This run uses the IHP SG13G2 PDK with a modified .lib file. The gates' delay, capacitance and power values were changed, so the results differ from those of the original IHP SG13G2. The other PDK files (.lef, .gds, wire RC) are unchanged.

<file path="src/rtl/dps_strap_pkg.sv">
// Shared types for the DPS strap controller: FSM states, strap pair and fallback value.
// The WAIT_IDLE state exists only when DPS_STRAP_RESAMPLE_EN is defined.
package dps_strap_pkg;

    typedef enum logic [1:0] {
        StIdle,
        StDebounce,
        StLocked
`ifdef DPS_STRAP_RESAMPLE_EN
        ,
        StWaitIdle
`endif
    } state_e;

    typedef struct packed {
        logic jtag_spi_n;
        logic boot;
    } strap_t;

    // Selected when debounce times out: SPI on the DPS pads, boot strap low.
    localparam strap_t StrapFallback = '{jtag_spi_n: 1'b0, boot: 1'b0};

endpackage

</file>
<file path="src/rtl/prim_flop_2sync.sv">
// Two-flop synchronizer for asynchronous inputs.
module prim_flop_2sync #(
    parameter int unsigned      Width      = 1,
    parameter logic [Width-1:0] ResetValue = '0
) (
    input  logic             clk_i,
    input  logic             rst_ni,
    input  logic [Width-1:0] d_i,
    output logic [Width-1:0] q_o
);

    logic [Width-1:0] stage1_q;
    logic [Width-1:0] stage2_q;

    // Two back-to-back flops give metastability a full cycle to resolve.
    always_ff @(posedge clk_i or negedge rst_ni) begin
        if (!rst_ni) begin
            stage1_q <= ResetValue;
            stage2_q <= ResetValue;
        end else begin
            stage1_q <= d_i;
            stage2_q <= stage1_q;
        end
    end

    assign q_o = stage2_q;

endmodule

</file>
<file path="src/rtl/dps_strap_ctrl.sv">
// DPS6/DPS7 strap sampler: synchronizes, debounces and latches the JTAG/SPI
// select and boot strap, falling back to SPI/boot=0 on debounce timeout.
// Optional feature macro: DPS_STRAP_RESAMPLE_EN (software re-sample via WAIT_IDLE).
module dps_strap_ctrl
    import dps_strap_pkg::*;
#(
    parameter int unsigned DebounceCycles = 16,
    parameter int unsigned TimeoutCycles  = 1024
) (
    input  logic clk_i,
    input  logic rst_ni,
    input  logic strap_jtag_spi_n_i,
    input  logic strap_boot_i,
    input  logic spi_csb_i,
    input  logic jtag_trst_n_i,
    input  logic resample_req_i,
    output logic jtag_sel_o,
    output logic boot_strap_o,
    output logic strap_valid_o,
    output logic strap_err_o,
    output logic resample_ack_o
);

    localparam int unsigned StableW  = $clog2(DebounceCycles + 1);
    localparam int unsigned TimeoutW = $clog2(TimeoutCycles + 1);

    logic                sync_jtag, sync_boot;
    strap_t              strap_sync;
    state_e              state_q, state_d;
    strap_t              capture_q, capture_d;
    strap_t              strap_q, strap_d;
    logic [StableW-1:0]  stable_q, stable_d, stable_inc;
    logic [TimeoutW-1:0] timeout_q, timeout_d, timeout_inc;
    logic                valid_q, valid_d;
    logic                err_q, err_d;
    logic                match, stable_done, timeout_done, start_debounce;
`ifdef DPS_STRAP_RESAMPLE_EN
    logic                ack_q, ack_d;
    logic                resample_q, resample_d;
`endif

    prim_flop_2sync #(
        .Width      (1),
        .ResetValue (1'b0)
    ) u_sync_jtag (
        .clk_i  (clk_i),
        .rst_ni (rst_ni),
        .d_i    (strap_jtag_spi_n_i),
        .q_o    (sync_jtag)
    );

    prim_flop_2sync #(
        .Width      (1),
        .ResetValue (1'b0)
    ) u_sync_boot (
        .clk_i  (clk_i),
        .rst_ni (rst_ni),
        .d_i    (strap_boot_i),
        .q_o    (sync_boot)
    );

    assign strap_sync = '{jtag_spi_n: sync_jtag, boot: sync_boot};

    // Saturating counter increments and the lock/timeout conditions they produce.
    always_comb begin
        stable_inc   = (stable_q == '1) ? stable_q : stable_q + 1'b1;
        timeout_inc  = (timeout_q == '1) ? timeout_q : timeout_q + 1'b1;
        match        = (strap_sync == capture_q);
        stable_done  = (state_q == StDebounce) && match
                       && (stable_inc == StableW'(DebounceCycles));
        timeout_done = (state_q == StDebounce) && (timeout_inc == TimeoutW'(TimeoutCycles));
    end

    // State register.
    always_ff @(posedge clk_i or negedge rst_ni) begin
        if (!rst_ni) begin
            state_q <= StIdle;
        end else begin
            state_q <= state_d;
        end
    end

    // Next-state logic; start_debounce marks entry into DEBOUNCE from IDLE or WAIT_IDLE.
    always_comb begin
        state_d        = state_q;
        start_debounce = 1'b0;
        unique case (state_q)
            StIdle: begin
                state_d        = StDebounce;
                start_debounce = 1'b1;
            end
            StDebounce: begin
                if (stable_done || timeout_done) begin
                    state_d = StLocked;
                end
            end
            StLocked: begin
`ifdef DPS_STRAP_RESAMPLE_EN
                if (resample_req_i) begin
                    state_d = StWaitIdle;
                end
`else
                state_d = StLocked;
`endif
            end
`ifdef DPS_STRAP_RESAMPLE_EN
            StWaitIdle: begin
                // Only swap the pad mux while both SPI and JTAG are idle.
                if (spi_csb_i && !jtag_trst_n_i) begin
                    state_d        = StDebounce;
                    start_debounce = 1'b1;
                end
            end
`endif
            default: state_d = StIdle;
        endcase
    end

    // Output and datapath next-state: capture/counters while debouncing, latch on lock.
    always_comb begin
        capture_d = capture_q;
        stable_d  = stable_q;
        timeout_d = timeout_q;
        strap_d   = strap_q;
        valid_d   = valid_q;
        err_d     = err_q;
`ifdef DPS_STRAP_RESAMPLE_EN
        ack_d      = 1'b0;
        resample_d = resample_q;
`endif
        if (start_debounce) begin
            capture_d = strap_sync;
            stable_d  = '0;
            timeout_d = '0;
            valid_d   = 1'b0;
`ifdef DPS_STRAP_RESAMPLE_EN
            resample_d = (state_q == StWaitIdle);
`endif
        end else if (state_q == StDebounce) begin
            // Timeout keeps counting across mismatches so a noisy pad cannot stall forever.
            timeout_d = timeout_inc;
            if (match) begin
                stable_d = stable_inc;
            end else begin
                capture_d = strap_sync;
                stable_d  = '0;
            end
            if (stable_done) begin
                strap_d = capture_q;
                valid_d = 1'b1;
`ifdef DPS_STRAP_RESAMPLE_EN
                ack_d = resample_q;
`endif
            end else if (timeout_done) begin
                strap_d = StrapFallback;
                valid_d = 1'b1;
                err_d   = 1'b1;
`ifdef DPS_STRAP_RESAMPLE_EN
                ack_d = resample_q;
`endif
            end
        end
    end

    // Datapath and output registers.
    always_ff @(posedge clk_i or negedge rst_ni) begin
        if (!rst_ni) begin
            capture_q <= '0;
            stable_q  <= '0;
            timeout_q <= '0;
            strap_q   <= '0;
            valid_q   <= 1'b0;
            err_q     <= 1'b0;
`ifdef DPS_STRAP_RESAMPLE_EN
            ack_q      <= 1'b0;
            resample_q <= 1'b0;
`endif
        end else begin
            capture_q <= capture_d;
            stable_q  <= stable_d;
            timeout_q <= timeout_d;
            strap_q   <= strap_d;
            valid_q   <= valid_d;
            err_q     <= err_d;
`ifdef DPS_STRAP_RESAMPLE_EN
            ack_q      <= ack_d;
            resample_q <= resample_d;
`endif
        end
    end

    assign jtag_sel_o    = strap_q.jtag_spi_n;
    assign boot_strap_o  = strap_q.boot;
    assign strap_valid_o = valid_q;
    assign strap_err_o   = err_q;

`ifdef DPS_STRAP_RESAMPLE_EN
    assign resample_ack_o = ack_q;
`else
    logic unused_resample_inputs;
    assign unused_resample_inputs = ^{resample_req_i, spi_csb_i, jtag_trst_n_i};
    assign resample_ack_o         = 1'b0;
`endif

endmodule

</file>
<file path="config.mk">
export PLATFORM = ihp-sg13g2
export DESIGN_NAME = dps_strap_ctrl
export DESIGN_NICKNAME = d
export VERILOG_FILES = /design/src/rtl/dps_strap_pkg.sv /design/src/rtl/prim_flop_2sync.sv /design/src/rtl/dps_strap_ctrl.sv
export SDC_FILE = /design/constraint.sdc
export NUM_CORES = 1
export LEC_CHECK = 0
export BUFFER_PORTS_ARGS = -buffer_cell sg13g2_buf_4
export CAP_MARGIN = 20
export CORE_UTILIZATION = 50
export CTS_CLUSTER_SIZE = 6
export DETAILED_ROUTE_END_ITERATION = 12
export LIB_FILES = /design/modified/sg13g2_stdcell_typ_1p20V_25C.lib
export PLACE_DENSITY = 0.71
export RECOVER_POWER = 100
export SYNTH_ARGS = -nofsm -noshare
export SYNTH_HDL_FRONTEND = slang
export SYNTH_HIERARCHICAL = 1
export SYNTH_SLANG_ARGS = --single-unit
</file>
<file path="constraint.sdc">
create_clock -name clk_i -period 4.1 [get_ports clk_i]
set_input_delay 0.205 -clock clk_i [delete_from_list [all_inputs] [get_ports clk_i]]
set_output_delay 0.205 -clock clk_i [all_outputs]
set_load 0.005 [all_outputs]
</file>
<file path="ihp-sg13g2_excerpts/config.mk">
# Some lines of ihp-sg13g2/config.mk
# The design's config.mk overrides what is set with ?=.
export DONT_USE_CELLS += \
sg13g2_lgcp_1 \
sg13g2_sighold \
sg13g2_slgcp_1 \
sg13g2_dfrbp_2
export IO_PLACER_V ?= Metal2
export IO_PLACER_H ?= Metal3
export CORE_MARGIN ?= 17.5
export PLACE_DENSITY ?= 0.65
export MIN_ROUTING_LAYER    ?= Metal2
export MAX_ROUTING_LAYER    ?= Metal5
</file>
<file path="ihp-sg13g2_excerpts/tech.lef">
# Some lines of ihp-sg13g2/lef/sg13g2_tech.lef
LAYER Metal1
  TYPE ROUTING ;
  DIRECTION HORIZONTAL ;
  PITCH 0.42 ;
  WIDTH 0.16 ;
END Metal1
LAYER Metal2
  TYPE ROUTING ;
  DIRECTION VERTICAL ;
  PITCH 0.48 ;
  WIDTH 0.20 ;
END Metal2
LAYER Metal3
  TYPE ROUTING ;
  DIRECTION HORIZONTAL ;
  PITCH 0.42 ;
  WIDTH 0.20 ;
END Metal3
LAYER Metal4
  TYPE ROUTING ;
  DIRECTION VERTICAL ;
  PITCH 0.48 ;
  WIDTH 0.20 ;
END Metal4
LAYER Metal5
  TYPE ROUTING ;
  DIRECTION HORIZONTAL ;
  PITCH 0.42 ;
  WIDTH 0.20 ;
END Metal5
# Some lines of ihp-sg13g2/lef/sg13g2_stdcell.lef
SITE CoreSite
  CLASS CORE ;
  SIZE 0.48 BY 3.78 ;
END CoreSite
</file>
<file path="ihp-sg13g2_excerpts/setRC.tcl">
# Some lines of ihp-sg13g2/setRC.tcl
# Resistance in kohm and capacitance in pF, per um of wire. Final timing uses extracted values instead.
set_layer_rc -layer Metal2 -resistance 2.53519E-03 -capacitance 1.69121E-04
set_layer_rc -layer Metal3 -resistance 1.54329E-03 -capacitance 1.82832E-04
set_layer_rc -layer Metal4 -resistance 6.31424E-04 -capacitance 1.66454E-04
set_layer_rc -layer Metal5 -resistance 6.84051E-04 -capacitance 8.57431E-05
set_wire_rc -signal -resistance 2.07259E-03 -capacitance 1.73072E-04
set_wire_rc -clock -resistance 2.48603E-03 -capacitance 1.44812E-04
</file>
<file path="ihp-sg13g2_excerpts/modified/cells.lib">
/* modified .lib (not the original values) */
/* Excerpt of the modified library that the flow read. Cells: for some kinds of gate, the type with
   the most total area after synthesis (run 1). It also covers part of the worst setup path after
   synthesis (run 1). Delay tables are given for some arcs of that path, cut to the rows and columns
   near its slews and loads. Where several tables fit an arc's edges, the slowest sets its delay;
   tables that set no delay on this path are left out. Further tables are examples, with their first
   few index points only. Everything else is left out. */
/* /design/modified/sg13g2_stdcell_typ_1p20V_25C.lib (modified) */
library (sg13g2_stdcell_typ_1p20V_25C) {
  delay_model : table_lookup;
  capacitive_load_unit (1,pf);
  leakage_power_unit : "1pW";
  time_unit : "1ns";
  voltage_unit : "1V";
  input_threshold_pct_fall : 50;
  input_threshold_pct_rise : 50;
  nom_voltage : 1.2;
  output_threshold_pct_fall : 50;
  output_threshold_pct_rise : 50;
  slew_lower_threshold_pct_fall : 20;
  slew_lower_threshold_pct_rise : 20;
  slew_upper_threshold_pct_fall : 80;
  slew_upper_threshold_pct_rise : 80;
  power_lut_template (POWER_7x7ds1) {
    variable_1 : input_transition_time;
    variable_2 : total_output_net_capacitance;
  }
  lu_table_template (TIMING_DELAY_7x7ds1) {
    variable_1 : input_net_transition;
    variable_2 : total_output_net_capacitance;
  }
  power_lut_template (passive_POWER_7x1ds1) {
    variable_1 : input_transition_time;
  }
  cell (sg13g2_a21o_1) {
    area : 12.7008;
    pin (X) {
      direction : "output";
      function : "((A1*A2)+B1)";
      max_capacitance : 0.3;
      timing () {
        related_pin : "B1";
        timing_sense : positive_unate;
        timing_type : combinational;
        when : "(A1 * !A2)";
        cell_rise (TIMING_DELAY_7x7ds1) {
          index_1 ("0.0186, 0.0966, 0.174");
          index_2 ("0.001, 0.0234, 0.039");
          values ( \
            "0.100498, 0.226446, 0.308663", \
            "0.165202, 0.294114, 0.376588", \
            "0.20558, 0.338926, 0.421433" \
          );
        }
      }
    }
    pin (A1) {
      direction : "input";
      capacitance : 0.00228277;
      rise_capacitance : 0.00227638;
      fall_capacitance : 0.00228916;
    }
    pin (A2) {
      direction : "input";
      capacitance : 0.00235817;
      rise_capacitance : 0.00239517;
      fall_capacitance : 0.00232116;
    }
    pin (B1) {
      direction : "input";
      capacitance : 0.00221057;
      rise_capacitance : 0.00226461;
      fall_capacitance : 0.00215654;
    }
  }
  cell (sg13g2_a22oi_1) {
    area : 10.8486;
    cell_leakage_power : 133.31;
    pin (Y) {
      direction : "output";
      function : "!((A1*A2)+(B1*B2))";
      max_capacitance : 0.3;
    }
    pin (A1) {
      direction : "input";
      capacitance : 0.00260703;
      rise_capacitance : 0.00258768;
      fall_capacitance : 0.00262639;
    }
    pin (A2) {
      direction : "input";
      capacitance : 0.00260038;
      rise_capacitance : 0.00264353;
      fall_capacitance : 0.00255724;
    }
    pin (B1) {
      direction : "input";
      capacitance : 0.00255181;
      rise_capacitance : 0.00266704;
      fall_capacitance : 0.00243659;
    }
    pin (B2) {
      direction : "input";
      capacitance : 0.00253293;
      rise_capacitance : 0.00258618;
      fall_capacitance : 0.00247968;
    }
  }
  cell (sg13g2_and3_1) {
    area : 12.7008;
    cell_leakage_power : 145.195;
    pin (X) {
      direction : "output";
      function : "(A*B*C)";
      max_capacitance : 0.3;
      timing () {
        related_pin : "C";
        timing_sense : positive_unate;
        timing_type : combinational;
        cell_rise (TIMING_DELAY_7x7ds1) {
          index_1 ("0.0966, 0.174, 0.3294, 0.6408");
          index_2 ("0.001, 0.0234, 0.039");
          values ( \
            "0.24024, 0.37858, 0.458675", \
            "0.278058, 0.419051, 0.499605", \
            "0.335754, 0.482185, 0.562739", \
            "0.418931, 0.576794, 0.658114" \
          );
        }
      }
    }
    pin (A) {
      direction : "input";
      capacitance : 0.00258643;
      rise_capacitance : 0.00257917;
      fall_capacitance : 0.00259369;
    }
    pin (B) {
      direction : "input";
      capacitance : 0.0025647;
      rise_capacitance : 0.00260766;
      fall_capacitance : 0.00252174;
    }
    pin (C) {
      direction : "input";
      capacitance : 0.00257293;
      rise_capacitance : 0.00262814;
      fall_capacitance : 0.00251772;
    }
  }
  cell (sg13g2_buf_1) {
    area : 7.2576;
    cell_leakage_power : 218.428;
    pin (X) {
      direction : "output";
      function : "A";
      max_capacitance : 0.3;
      timing () {
        related_pin : "A";
        timing_sense : positive_unate;
        timing_type : combinational;
        cell_rise (TIMING_DELAY_7x7ds1) {
          index_1 ("0.0186, 0.0966");
          index_2 ("0.001, 0.0234, 0.039");
          values ( \
            "0.0959227, 0.222558, 0.30666", \
            "0.16014, 0.28801, 0.372249" \
          );
        }
      }
    }
    pin (A) {
      direction : "input";
      capacitance : 0.00221812;
      rise_capacitance : 0.00224688;
      fall_capacitance : 0.00218937;
    }
  }
  cell (sg13g2_dfrbpq_1) {
    area : 48.9888;
    cell_leakage_power : 510.516;
    pin (Q) {
      direction : "output";
      function : "IQ";
      max_capacitance : 0.3;
      timing () {
        related_pin : "CLK";
        timing_sense : non_unate;
        timing_type : rising_edge;
        cell_rise (TIMING_DELAY_7x7ds1) {
          index_1 ("0.0186, 0.0966");
          index_2 ("0.001, 0.0234");
          values ( \
            "0.292303, 0.41431", \
            "0.362561, 0.485643" \
          );
        }
      }
    }
    pin (CLK) {
      direction : "input";
      capacitance : 0.00229883;
      rise_capacitance : 0.00246456;
      fall_capacitance : 0.00210549;
      internal_power () {
        rise_power (passive_POWER_7x1ds1) {
          index_1 ("0.0186, 0.0966, 0.174");
          values ( \
            "0.0160179, 0.0154577, 0.015496" \
          );
        }
      }
    }
    pin (D) {
      direction : "input";
      capacitance : 0.00117828;
      rise_capacitance : 0.00116991;
      fall_capacitance : 0.00118667;
    }
    pin (RESET_B) {
      direction : "input";
      capacitance : 0.00422193;
      rise_capacitance : 0.00423017;
      fall_capacitance : 0.00421506;
    }
    ff (IQ,IQN) {
      clear : "RESET_B'";
      clocked_on : "CLK";
      next_state : "D";
    }
  }
  cell (sg13g2_inv_1) {
    area : 5.4432;
    cell_leakage_power : 85.0543;
    pin (Y) {
      direction : "output";
      function : "!(A)";
      max_capacitance : 0.3;
      timing () {
        related_pin : "A";
        timing_sense : negative_unate;
        timing_type : combinational;
        cell_rise (TIMING_DELAY_7x7ds1) {
          index_1 ("0.0186, 0.0966");
          index_2 ("0.001, 0.0234, 0.039");
          values ( \
            "0.0242663, 0.100178, 0.151202", \
            "0.0470034, 0.150307, 0.203364" \
          );
        }
      }
    }
    pin (A) {
      direction : "input";
      capacitance : 0.0026954;
      rise_capacitance : 0.00274405;
      fall_capacitance : 0.00264677;
    }
  }
  cell (sg13g2_mux2_1) {
    area : 18.144;
    cell_leakage_power : 448.337;
    pin (X) {
      direction : "output";
      function : "(!S*A0)+(S*A1)";
      max_capacitance : 0.3;
      timing () {
        related_pin : "A0";
        timing_sense : positive_unate;
        timing_type : combinational;
        cell_rise (TIMING_DELAY_7x7ds1) {
          index_1 ("0.0186, 0.0966");
          index_2 ("0.001, 0.0234");
          values ( \
            "0.1112, 0.2106", \
            "0.161187, 0.261055" \
          );
        }
      }
    }
    pin (A0) {
      direction : "input";
      capacitance : 0.00264152;
      rise_capacitance : 0.00268186;
      fall_capacitance : 0.00260118;
    }
    pin (A1) {
      direction : "input";
      capacitance : 0.00274038;
      rise_capacitance : 0.00278056;
      fall_capacitance : 0.0027002;
    }
    pin (S) {
      direction : "input";
      capacitance : 0.00479779;
      rise_capacitance : 0.00484176;
      fall_capacitance : 0.00475383;
    }
  }
  cell (sg13g2_nand2_1) {
    area : 7.2576;
    cell_leakage_power : 103.994;
    pin (Y) {
      direction : "output";
      function : "!(A*B)";
      max_capacitance : 0.3;
      internal_power () {
        related_pin : "B";
        rise_power (POWER_7x7ds1) {
          index_1 ("0.0186, 0.0966");
          index_2 ("0.001, 0.0234");
          values ( \
            "0.0020716, 0.00222829", \
            "0.00190959, 0.00208372" \
          );
        }
      }
    }
    pin (A) {
      direction : "input";
      capacitance : 0.00285707;
      rise_capacitance : 0.00289836;
      fall_capacitance : 0.00281578;
    }
    pin (B) {
      direction : "input";
      capacitance : 0.00294834;
      rise_capacitance : 0.00306507;
      fall_capacitance : 0.0028316;
    }
  }
  cell (sg13g2_nand4_1) {
    area : 10.8864;
    pin (Y) {
      direction : "output";
      function : "!(A*B*C*D)";
      max_capacitance : 0.3;
      timing () {
        related_pin : "B";
        timing_sense : negative_unate;
        timing_type : combinational;
        cell_fall (TIMING_DELAY_7x7ds1) {
          index_1 ("0.0966, 0.174, 0.3294, 0.6408");
          index_2 ("0.001, 0.0234, 0.039");
          values ( \
            "0.110699, 0.320596, 0.460741", \
            "0.131711, 0.355218, 0.496394", \
            "0.162072, 0.418184, 0.565252", \
            "0.204802, 0.52268, 0.687062" \
          );
        }
      }
    }
    pin (A) {
      direction : "input";
      capacitance : 0.00284232;
      rise_capacitance : 0.00287345;
      fall_capacitance : 0.00281118;
    }
    pin (B) {
      direction : "input";
      capacitance : 0.00298024;
      rise_capacitance : 0.00307591;
      fall_capacitance : 0.00288455;
    }
    pin (C) {
      direction : "input";
      capacitance : 0.00299878;
      rise_capacitance : 0.00310704;
      fall_capacitance : 0.00289052;
    }
    pin (D) {
      direction : "input";
      capacitance : 0.00296935;
      rise_capacitance : 0.00309006;
      fall_capacitance : 0.00284865;
    }
  }
  cell (sg13g2_nor4_2) {
    area : 21.7728;
    cell_leakage_power : 219.489;
    pin (Y) {
      direction : "output";
      function : "!(A+B+C+D)";
      max_capacitance : 0.6;
      timing () {
        related_pin : "B";
        timing_sense : negative_unate;
        timing_type : combinational;
        cell_rise (TIMING_DELAY_7x7ds1) {
          index_1 ("0.174, 0.3294, 0.6408");
          index_2 ("0.001, 0.0468");
          values ( \
            "0.213529, 0.617964", \
            "0.24629, 0.675946", \
            "0.28582, 0.779108" \
          );
        }
      }
    }
    pin (A) {
      direction : "input";
      capacitance : 0.00483746;
      rise_capacitance : 0.00478157;
      fall_capacitance : 0.00489334;
    }
    pin (B) {
      direction : "input";
      capacitance : 0.00480241;
      rise_capacitance : 0.00478784;
      fall_capacitance : 0.00481698;
    }
    pin (C) {
      direction : "input";
      capacitance : 0.00476453;
      rise_capacitance : 0.00478813;
      fall_capacitance : 0.00474093;
    }
    pin (D) {
      direction : "input";
      capacitance : 0.00464853;
      rise_capacitance : 0.00480369;
      fall_capacitance : 0.00449338;
    }
  }
  cell (sg13g2_o21ai_1) {
    area : 9.072;
    cell_leakage_power : 260.878;
    pin (Y) {
      direction : "output";
      function : "!((A1+A2)*B1)";
      max_capacitance : 0.3;
      timing () {
        related_pin : "A1";
        timing_sense : negative_unate;
        timing_type : combinational;
        cell_rise (TIMING_DELAY_7x7ds1) {
          index_1 ("0.0186, 0.0966, 0.174");
          index_2 ("0.001, 0.0234, 0.039");
          values ( \
            "0.078873, 0.26388, 0.390561", \
            "0.112511, 0.302118, 0.429133", \
            "0.134383, 0.334843, 0.462323" \
          );
        }
      }
      internal_power () {
        related_pin : "B1";
        rise_power (POWER_7x7ds1) {
          index_1 ("0.0186, 0.0966, 0.174");
          index_2 ("0.001, 0.0234");
          values ( \
            "0.0029517, 0.0038468", \
            "0.00268439, 0.00343542", \
            "0.00294282, 0.0031833" \
          );
        }
      }
    }
    pin (A1) {
      direction : "input";
      capacitance : 0.00266352;
      rise_capacitance : 0.0027367;
      fall_capacitance : 0.00259035;
    }
    pin (A2) {
      direction : "input";
      capacitance : 0.00263907;
      rise_capacitance : 0.00278676;
      fall_capacitance : 0.00249139;
    }
    pin (B1) {
      direction : "input";
      capacitance : 0.00253561;
      rise_capacitance : 0.0026067;
      fall_capacitance : 0.00246452;
    }
  }
  cell (sg13g2_or4_1) {
    area : 14.5152;
    cell_leakage_power : 119.145;
    pin (X) {
      direction : "output";
      function : "(A+B+C+D)";
      max_capacitance : 0.3;
      timing () {
        related_pin : "A";
        timing_sense : positive_unate;
        timing_type : combinational;
        cell_rise (TIMING_DELAY_7x7ds1) {
          index_1 ("0.0186, 0.0966, 0.174");
          index_2 ("0.001, 0.0234");
          values ( \
            "0.0992985, 0.201671", \
            "0.162626, 0.264773", \
            "0.206387, 0.310349" \
          );
        }
      }
    }
    pin (A) {
      direction : "input";
      capacitance : 0.00232906;
      rise_capacitance : 0.00234092;
      fall_capacitance : 0.00231721;
    }
    pin (B) {
      direction : "input";
      capacitance : 0.00224744;
      rise_capacitance : 0.00227903;
      fall_capacitance : 0.00221585;
    }
    pin (C) {
      direction : "input";
      capacitance : 0.00221795;
      rise_capacitance : 0.00226383;
      fall_capacitance : 0.00217208;
    }
    pin (D) {
      direction : "input";
      capacitance : 0.00214406;
      rise_capacitance : 0.00223791;
      fall_capacitance : 0.00205021;
    }
  }
  cell (sg13g2_tielo) {
    area : 7.2576;
    cell_leakage_power : 78.0948;
    pin (L_LO) {
      direction : "output";
      function : "0";
    }
  }
  cell (sg13g2_xor2_1) {
    area : 14.5152;
    cell_leakage_power : 292.011;
    pin (X) {
      direction : "output";
      function : "(A^B)";
      max_capacitance : 0.3;
      timing () {
        related_pin : "A";
        timing_sense : non_unate;
        timing_type : combinational;
        cell_rise (TIMING_DELAY_7x7ds1) {
          index_1 ("0.0186, 0.0966");
          index_2 ("0.001, 0.0234");
          values ( \
            "0.0792804, 0.2574", \
            "0.117908, 0.302085" \
          );
        }
      }
    }
    pin (A) {
      direction : "input";
      capacitance : 0.0052282;
      rise_capacitance : 0.00529042;
      fall_capacitance : 0.00516596;
    }
    pin (B) {
      direction : "input";
      capacitance : 0.00467341;
      rise_capacitance : 0.00474726;
      fall_capacitance : 0.00459955;
    }
  }
}
</file>
(results with the modified .lib)
Use of the excerpt's cells after synthesis (run 1):

Cells by type
* dfrbpq_1: number 28, area 1371.7 um^2
* o21ai_1: number 15, area 136.1 um^2
* nand2_1: number 14, area 101.6 um^2
* a22oi_1: number 7, area 75.9 um^2
* mux2_1: number 4, area 72.6 um^2
* nand4_1: number 6, area 65.3 um^2
* nor4_2: number 3, area 65.3 um^2
* inv_1: number 11, area 59.9 um^2
* a21o_1: number 4, area 50.8 um^2
* or4_1: number 3, area 43.5 um^2
* and3_1: number 3, area 38.1 um^2
* buf_1: number 4, area 29.0 um^2
* xor2_1: number 2, area 29.0 um^2
* tielo: number 1, area 7.3 um^2
* other types (12): number 43, area 402.8 um^2
* total: number 148, area 2549.0 um^2

Cell delays on the worst setup path before layout (run 1):

OpenSTA, ideal clock, no wires.

* kind: register to register
* clock arrival at the launching flip-flop: 0.0000 ns

Arcs
* dfrbpq_1: timing arc CLK -> Q, edges rise -> rise, slew at the input 0.0000 ns, fanout 8, output load 0.0227 pF, arc delay 0.3935 ns
* nand4_1: timing arc B -> Y, edges rise -> fall, slew at the input 0.1879 ns, fanout 6, output load 0.0169 pF, arc delay 0.2948 ns
* nor4_2: timing arc B -> Y, edges fall -> rise, slew at the input 0.2596 ns, fanout 4, output load 0.0103 pF, arc delay 0.3163 ns
* and3_1: timing arc C -> X, edges rise -> rise, slew at the input 0.2354 ns, fanout 1, output load 0.0023 pF, arc delay 0.3090 ns
* a21o_1: timing arc B1 -> X, edges rise -> rise, slew at the input 0.0597 ns, fanout 1, output load 0.0012 pF, arc delay 0.1356 ns

* arrival time: 1.4492 ns
* required time: 3.8688 ns
* path slack: 2.4196 ns

(results with the modified .lib)
==> impl_metrics.yaml, run 1 <==
timing:
  rsz0062_at_grt: "false"
  finalCriticalPeriod_ns: 2.44
  hold_viol_final: 0
  finalWorstSetupSlack_ns: 1.66
  max_freq_ghz: 0.410
  drv_slew: 0
  timing.final.crit_share_pct: 59.4
  setup_viol: 0
  finClkSkew_ns: 0.0167
  tightest_slew_ns: 0.687
  drv_fanout: 0
  relSlewSlack_pct: 72.6
  finalSetupTns_ns: 0
grt:
  overflow: 0
  grt.total_usage_pct: 5.41
  grt_max_degree: 9
  grt_pass1_wl_um: 6800
  grt_antenna_before_repair: 0
  grt_pass1_vias: 1127
placement:
  place.gp.congestion: 0.470
  dp_hpwl_um: 2780
  post-place-ws_ns: 2.08
  portBuffers: 7
clock_network:
  cts_resized: 0
  root_buffer: "buf_4"
  cts_buffers: 5
  clk_pin_slew_worst_paths_ns: 0.10
  clock_latency_ns: 0.42
  clock_sinks: 28
  cts_max_level: 2
  clockBufferDepth: 2
  cts_tree: "built"
synth:
  ys_seq_elements: 28
  synthFlopType: "dfrbpq_1"
  seq_area_frac_synth_pct: 53.8
  synthesis.area_mm2: 0.00255
  synth_nets: 155
  synthCells: 148
  ys_warn_count: 5
  syn_avg_cell_area_um2: 17.2
  ys_types: 26
final_layout:
  multi_input_area_mm2: 0.00104
  area_delta_synth_final_pct: 7.40
  n_antenna_cell: 0
  fin_nets: 173
  drive_gt1_share_pct: 4.27
  n_fill_cell: 250
  seqCellArea_mm2: 0.00137
critical_path:
  slowest_stage: "nor4_1"
  critPathLaunchType: "flip-flop"
  critPathKind: "flip-flop to flip-flop"
  cp.arrival_ns: 2.46
  worstPathMaxFanout: 8
  cp_slowest_stage_delay_ns: 0.70
  required_ns: 4.13
  worstPathCellList: "nand4_1 > nor4_1 > a221oi_1"
  end_kind: "flip-flop"
run_status:
  status: "finished clean"
detailed_routing:
  first_pass_iters: 4
  wirelength_um: 3920
  vias_per_cell: 7.06
  drc: 0
  avgRoutedWirePerCell_um: 23.9
  drtIter0Drc: 128
  vias: 1158
  antenna_left: 0
floorplan:
  die-height_um: 106
  well_tap_count: 0
  die_w_um: 106
  dieArea_mm2: 0.0113
  core.rowCount: 18
  start_util_pct: 52.7
  ios: 12
  core_mm2: 0.00483
power_and_ir_drop:
  power.total_w: 0.000643
  max-vdd-ir-drop_v: 0.00168
  leakagePower_nw: 194
  p_per_area_mw_per_mm2: 235
worst_hold_path:
  min_path_type: "primary input to async pin"
flow_run:
  max_cap_viol_count: 0
==> metrics by stage <==
stage / cells / cell area [um2] / util, % / hold slack, ns
after CTS: 164 / 2770 / 57.2 / 0.170
after detailed placement: 157 / 2660 / 55.1 / 0.360
after floorplan: 148 / 2550 / - / 0.265
final: 164 / 2740 / 56.6 / 0.382
after global placement: 157 / 2660 / 55.1 / 0.352
after global routing: 164 / 2740 / 56.6 / 0.394
==> state kept, by name, indices dropped and copies added, names as in the netlist, 2 cells and up <==
register and flops:
stable_q 5, capture_q 2, timeout_q 11, state_q 2
==> repair_timing <==
action | 4_1_cts | 5_1_grt
endpoints found under the setup margin | 0 | 0
hold buffers | 2 | 0
setup buffers | 0 | 0
hold endpoints to repair | 2 | 0
==> cells in the final DEF (no fill, tap or decap), types with 5 or more instances in the layout <==
cell | Yosys | final
buf_1 | 4 | 9
inv_1 | 11 | 11
nand3_1 | 9 | 9
nor2_1 | 8 | 8
dfrbpq_1 | 28 | 28
nand2b_1 | 5 | 5
nand4_1 | 6 | 6
dlygate4sd2_1 | 0 | 6
o21ai_1 | 15 | 15
nand2_1 | 14 | 14
buf_4 | 0 | 5
a22oi_1 | 7 | 7
==> layout make-up <==
cell class / instances / share of cell area [%]
sequential: 28 / 50.1
multi-input combinational: 102 / 38.0
timing repair buffer: 17 / 6.76
clock buffer: 5 / 2.65
inverter: 11 / 2.19
tie: 1 / 0.265
==> synth_stat cells (5+ instances only) <==
| library cell | instances | area, um2 |
|---|---|---|
| a22oi_1 | 7 | 75.9 |
| dfrbpq_1 | 28 | 1370 |
| inv_1 | 11 | 59.9 |
| nand2_1 | 14 | 102 |
| nand2b_1 | 5 | 45.4 |
| nand3_1 | 9 | 81.6 |
| nand4_1 | 6 | 65.3 |
| nor2_1 | 8 | 58.1 |
| o21ai_1 | 15 | 136 |
==> routing by layer <==
layer / wire length [um] / track usage, % / part of all wire, %
Metal4: 193 / 0 / 4.9
Metal3: 1670 / 8.17 / 43
Metal2: 2050 / 14.2 / 52
Metal5: 0 / 0 / 0
==> power breakdown <==
group	internal, W	switching [W]
clock network	0.0000492	0.0000518
logic	0.00000680	0.00000724
registers	0.000525	0.00000277
total	0.000581	0.0000618
==> worst max-delay path, delay by kind of cell, from the launching register on <==
kind	cells	cell delay, ns
flip-flops	1	0.54
AND/OR/NAND/NOR	2	1.06
AO/OA/AOI/OAI	1	0.45
==> cells by family (layout without fill, tap and decap cells) <==
kind of cell,count (synthesis),after routing,synth area share [%]
mux,4,4,2.85
buf+inv,17,33,4.20
xor+xnor,2,2,1.14
flops,28,28,53.8
simple gates,64,64,24.8
compound gates,32,32,12.9
other cells,1,1,0.285
==> final timing paths <==
| path | from | to | slack (ns) | cells past startpoint |
|---|---|---|---|---|
| worst max-delay path | timeout_q[1] | state_q[0] | 1.66 | 3 |
| worst min-delay path | rst_ni | stable_q[1] | 0.38 | 1 |
| worst max register to register | timeout_q[1] | state_q[0] | 1.66 | 3 |
| worst min register to register | u_sync_boot/stage1_q | u_sync_boot/q_o | 0.40 | 0 |
| max in group asynchronous | rst_ni | strap_err_o | 2.60 | 3 |
| min in group clk_i | u_sync_boot/stage1_q | u_sync_boot/q_o | 0.40 | 0 |
Power figures use the tool's default switching activity.
==> run 2, diff against run 1 <==
Settings changed: PLACE_DENSITY 0.71 to 0.73.
Clock period 4.1 ns to 2.15 ns, I/O delays scaled along.
(results with the modified .lib)
==> run 2 against run 1 <==
Against the previous run: worst hold slack worse by 0.13 ns; clock skew is 0.00098 ns lower; global-route usage is 0.056 points higher; highest routed layer unchanged; largest power group unchanged; sequential share of layout area is 1.9 points lower; critical path depth is 2 higher; via count is 4.7% higher; clock-buffer cell count stayed put; critical path type unchanged.
==> impl_metrics.yaml, run 2 (synthesized netlist as in run 1, its figures left out) <==
timing:
  drv_fanout: 0
  timing.final.crit_share_pct: 94.7
  finalCriticalPeriod_ns: 2.04
  finalWorstSetupSlack_ns: 0.113
  drv_slew: 0
  max_freq_ghz: 0.491
  finClkSkew_ns: 0.0158
  hold_viol_final: 0
  setup_viol: 0
  whs_ns: 0.251
  relSlewSlack_pct: 79.1
  tightest_slew_ns: 0.525
detailed_routing:
  wl_metal4_um: 278
  routedLengthmetal2_um: 2350
  vias_per_cell: 6.85
  metal3_length_um: 1640
  drc: 0
  drtIter0Drc: 94
  wirelength_um: 4270
  antenna_left: 0
  first_pass_iters: 4
  avgRoutedWirePerCell_um: 24.1
  highest_layer: "Metal4"
  vias: 1212
floorplan:
  dieArea_mm2: 0.0113
  core_mm2: 0.00483
  well_tap_count: 0
  die-height_um: 106
  core.rowCount: 18
  start_util_pct: 52.7
  die_w_um: 106
  ios: 12
placement:
  place.gp.congestion: 0.463
  portBuffers: 7
  placed_cells: 163
  dpl_cell_area_mm2: 0.00271
  post-place-ws_ns: 0.164
  dp_hpwl_um: 3110
final_layout:
  n_antenna_cell: 0
  seqCellArea_mm2: 0.00137
  top_regs: "timeout_q: 11 flops, stable_q: 5 flops"
  largest_reg_flops: 11
  fin_util_pct: 58.8
  mostFrequentLayoutCells: "dfrbpq_1 (28), buf_1 (22), o21ai_1 (15), nand2_1 (14), inv_1 (11)"
  n_fill_cell: 258
  multi_input_area_mm2: 0.00105
  layout_commonest_cell: "dfrbpq_1"
  area_delta_synth_final_pct: 11.5
  top_register: "timeout_q"
  drive_gt1_share_pct: 4.52
  fin_nets: 186
  final_cells: 177
  stdcell_area_mm2: 0.00284
power_and_ir_drop:
  p_clk_share_pct: 15.6
  p_seq_share_pct: 82.1
  p_sw_w: 0.000117
  internal-power_w: 0.00111
  comb_power_share_pct: 2.2
  sw_frac_of_total_pct: 9.57
  max-vdd-ir-drop_v: 0.00316
  leakagePower_nw: 184
  p_per_area_mw_per_mm2: 432
clock_network:
  clock_latency_ns: 0.41
  cts_max_level: 2
  root_buffer: "buf_4"
  cts_resized: 0
  cts_buffers: 5
  cts_tree: "built"
  clock_sinks: 28
  clockBufferDepth: 2
  clk_pin_slew_worst_paths_ns: 0.10
grt:
  overflow: 0
  grt_pass1_wl_um: 6740
  grt.total_usage_pct: 5.47
  grt_max_degree: 9
  grt_antenna_before_repair: 0
  grt_pass1_vias: 1123
critical_path:
  worstPathMaxFanout: 7
  r2r_slack_ns: 0.11
  cp-startpoint: "timeout_q[2]"
  cp.arrival_ns: 2.25
  critPathTopFamily: "simple AND/OR/NAND/NOR gates"
  cp-endpoint: "timeout_q[9]"
  critPathLaunchType: "flip-flop"
  rr_startpoint: "timeout_q[2]"
  critPathKind: "flip-flop to flip-flop"
  worst-path-stages: 5
  r2r-end: "timeout_q[9]"
  cp_slowest_stage_delay_ns: 0.51
  cp_num_buf_inv: 1
  slowest_stage: "dfrbpq_1"
  worstPathCellList: "nand4_1 > nor4_2 > buf_1 > o21ai_1 > and2_1"
  worst_r2r_path_depth: 5
  required_ns: 2.37
  end_kind: "flip-flop"
run_status:
  status: "finished clean"
worst_hold_path:
  min_path_type: "primary input to async pin"
flow_run:
  max_cap_viol_count: 0
## run 2: cell count changes in the layout (fill, tap and decap cells not counted)
cell,before,now
nor4_2,1,2
nor4_1,4,3
buf_1,9,22
## run 2: final cells by class
class	instances	share of cell area (%)
clock buffers	5	2.55
inverters	11	2.11
multi-input cells	102	37.0
flip-flops and latches	28	48.2
tie cells	1	0.255
repair buffers	30	9.83
## run 2: how the worst min path moves through the flow
stage,startpoint,end,slack (ns),depth (start not counted)
2_1_floorplan,strap_boot_i,u_sync_boot/stage1_q,0.17,0
3_3_place_gp,strap_boot_i,u_sync_boot/stage1_q,0.29,1
3_5_place_dp,strap_boot_i,u_sync_boot/stage1_q,0.29,1
4_1_cts,rst_ni,u_sync_boot/stage1_q,0.08,1
5_1_grt,rst_ni,u_sync_boot/stage1_q,0.27,1
6_report,rst_ni,boot_strap_o,0.25,1
## run 2: repair_timing
item,CTS,global route
hold buffers,2,0
hold endpoints to repair,2,0
setup buffers,0,7
endpoints found under the setup margin,0,3
## run 2: worst reg2reg max path, stage by stage, from the launching register on
cell and delay, ns:
dfrbpq_1 0.51, nand4_1 0.35, nor4_2 0.44, buf_1 0.29, o21ai_1 0.09, and2_1 0.15
## run 2: through the flow
stage | TNS [ns] | power (W)
3_3_place_gp | 0 | 0.00106
2_1_floorplan | 0 | 0.00105
6_report | 0 | 0.00123
5_1_grt | -0.00782 | 0.00125
3_5_place_dp | 0 | 0.00106
4_1_cts | 0 | 0.00123
## run 2: routing by layer
metal   track usage, %  vias up
Metal1               -      612
Metal2            15.0      542
Metal3            7.58       58
Metal4           0.261        0
Metal5               0        -
## run 2: power by group through the flow
stage | registers [W] | clock network, W | logic, W
after global placement | 0.00103 | 0 | 0.0000255
after detailed placement | 0.00103 | 0 | 0.0000268
after CTS | 0.00101 | 0.000198 | 0.0000294
final | 0.00101 | 0.000192 | 0.0000274
after floorplan | 0.00103 | 0 | 0.0000138
after global routing | 0.00101 | 0.000214 | 0.0000305
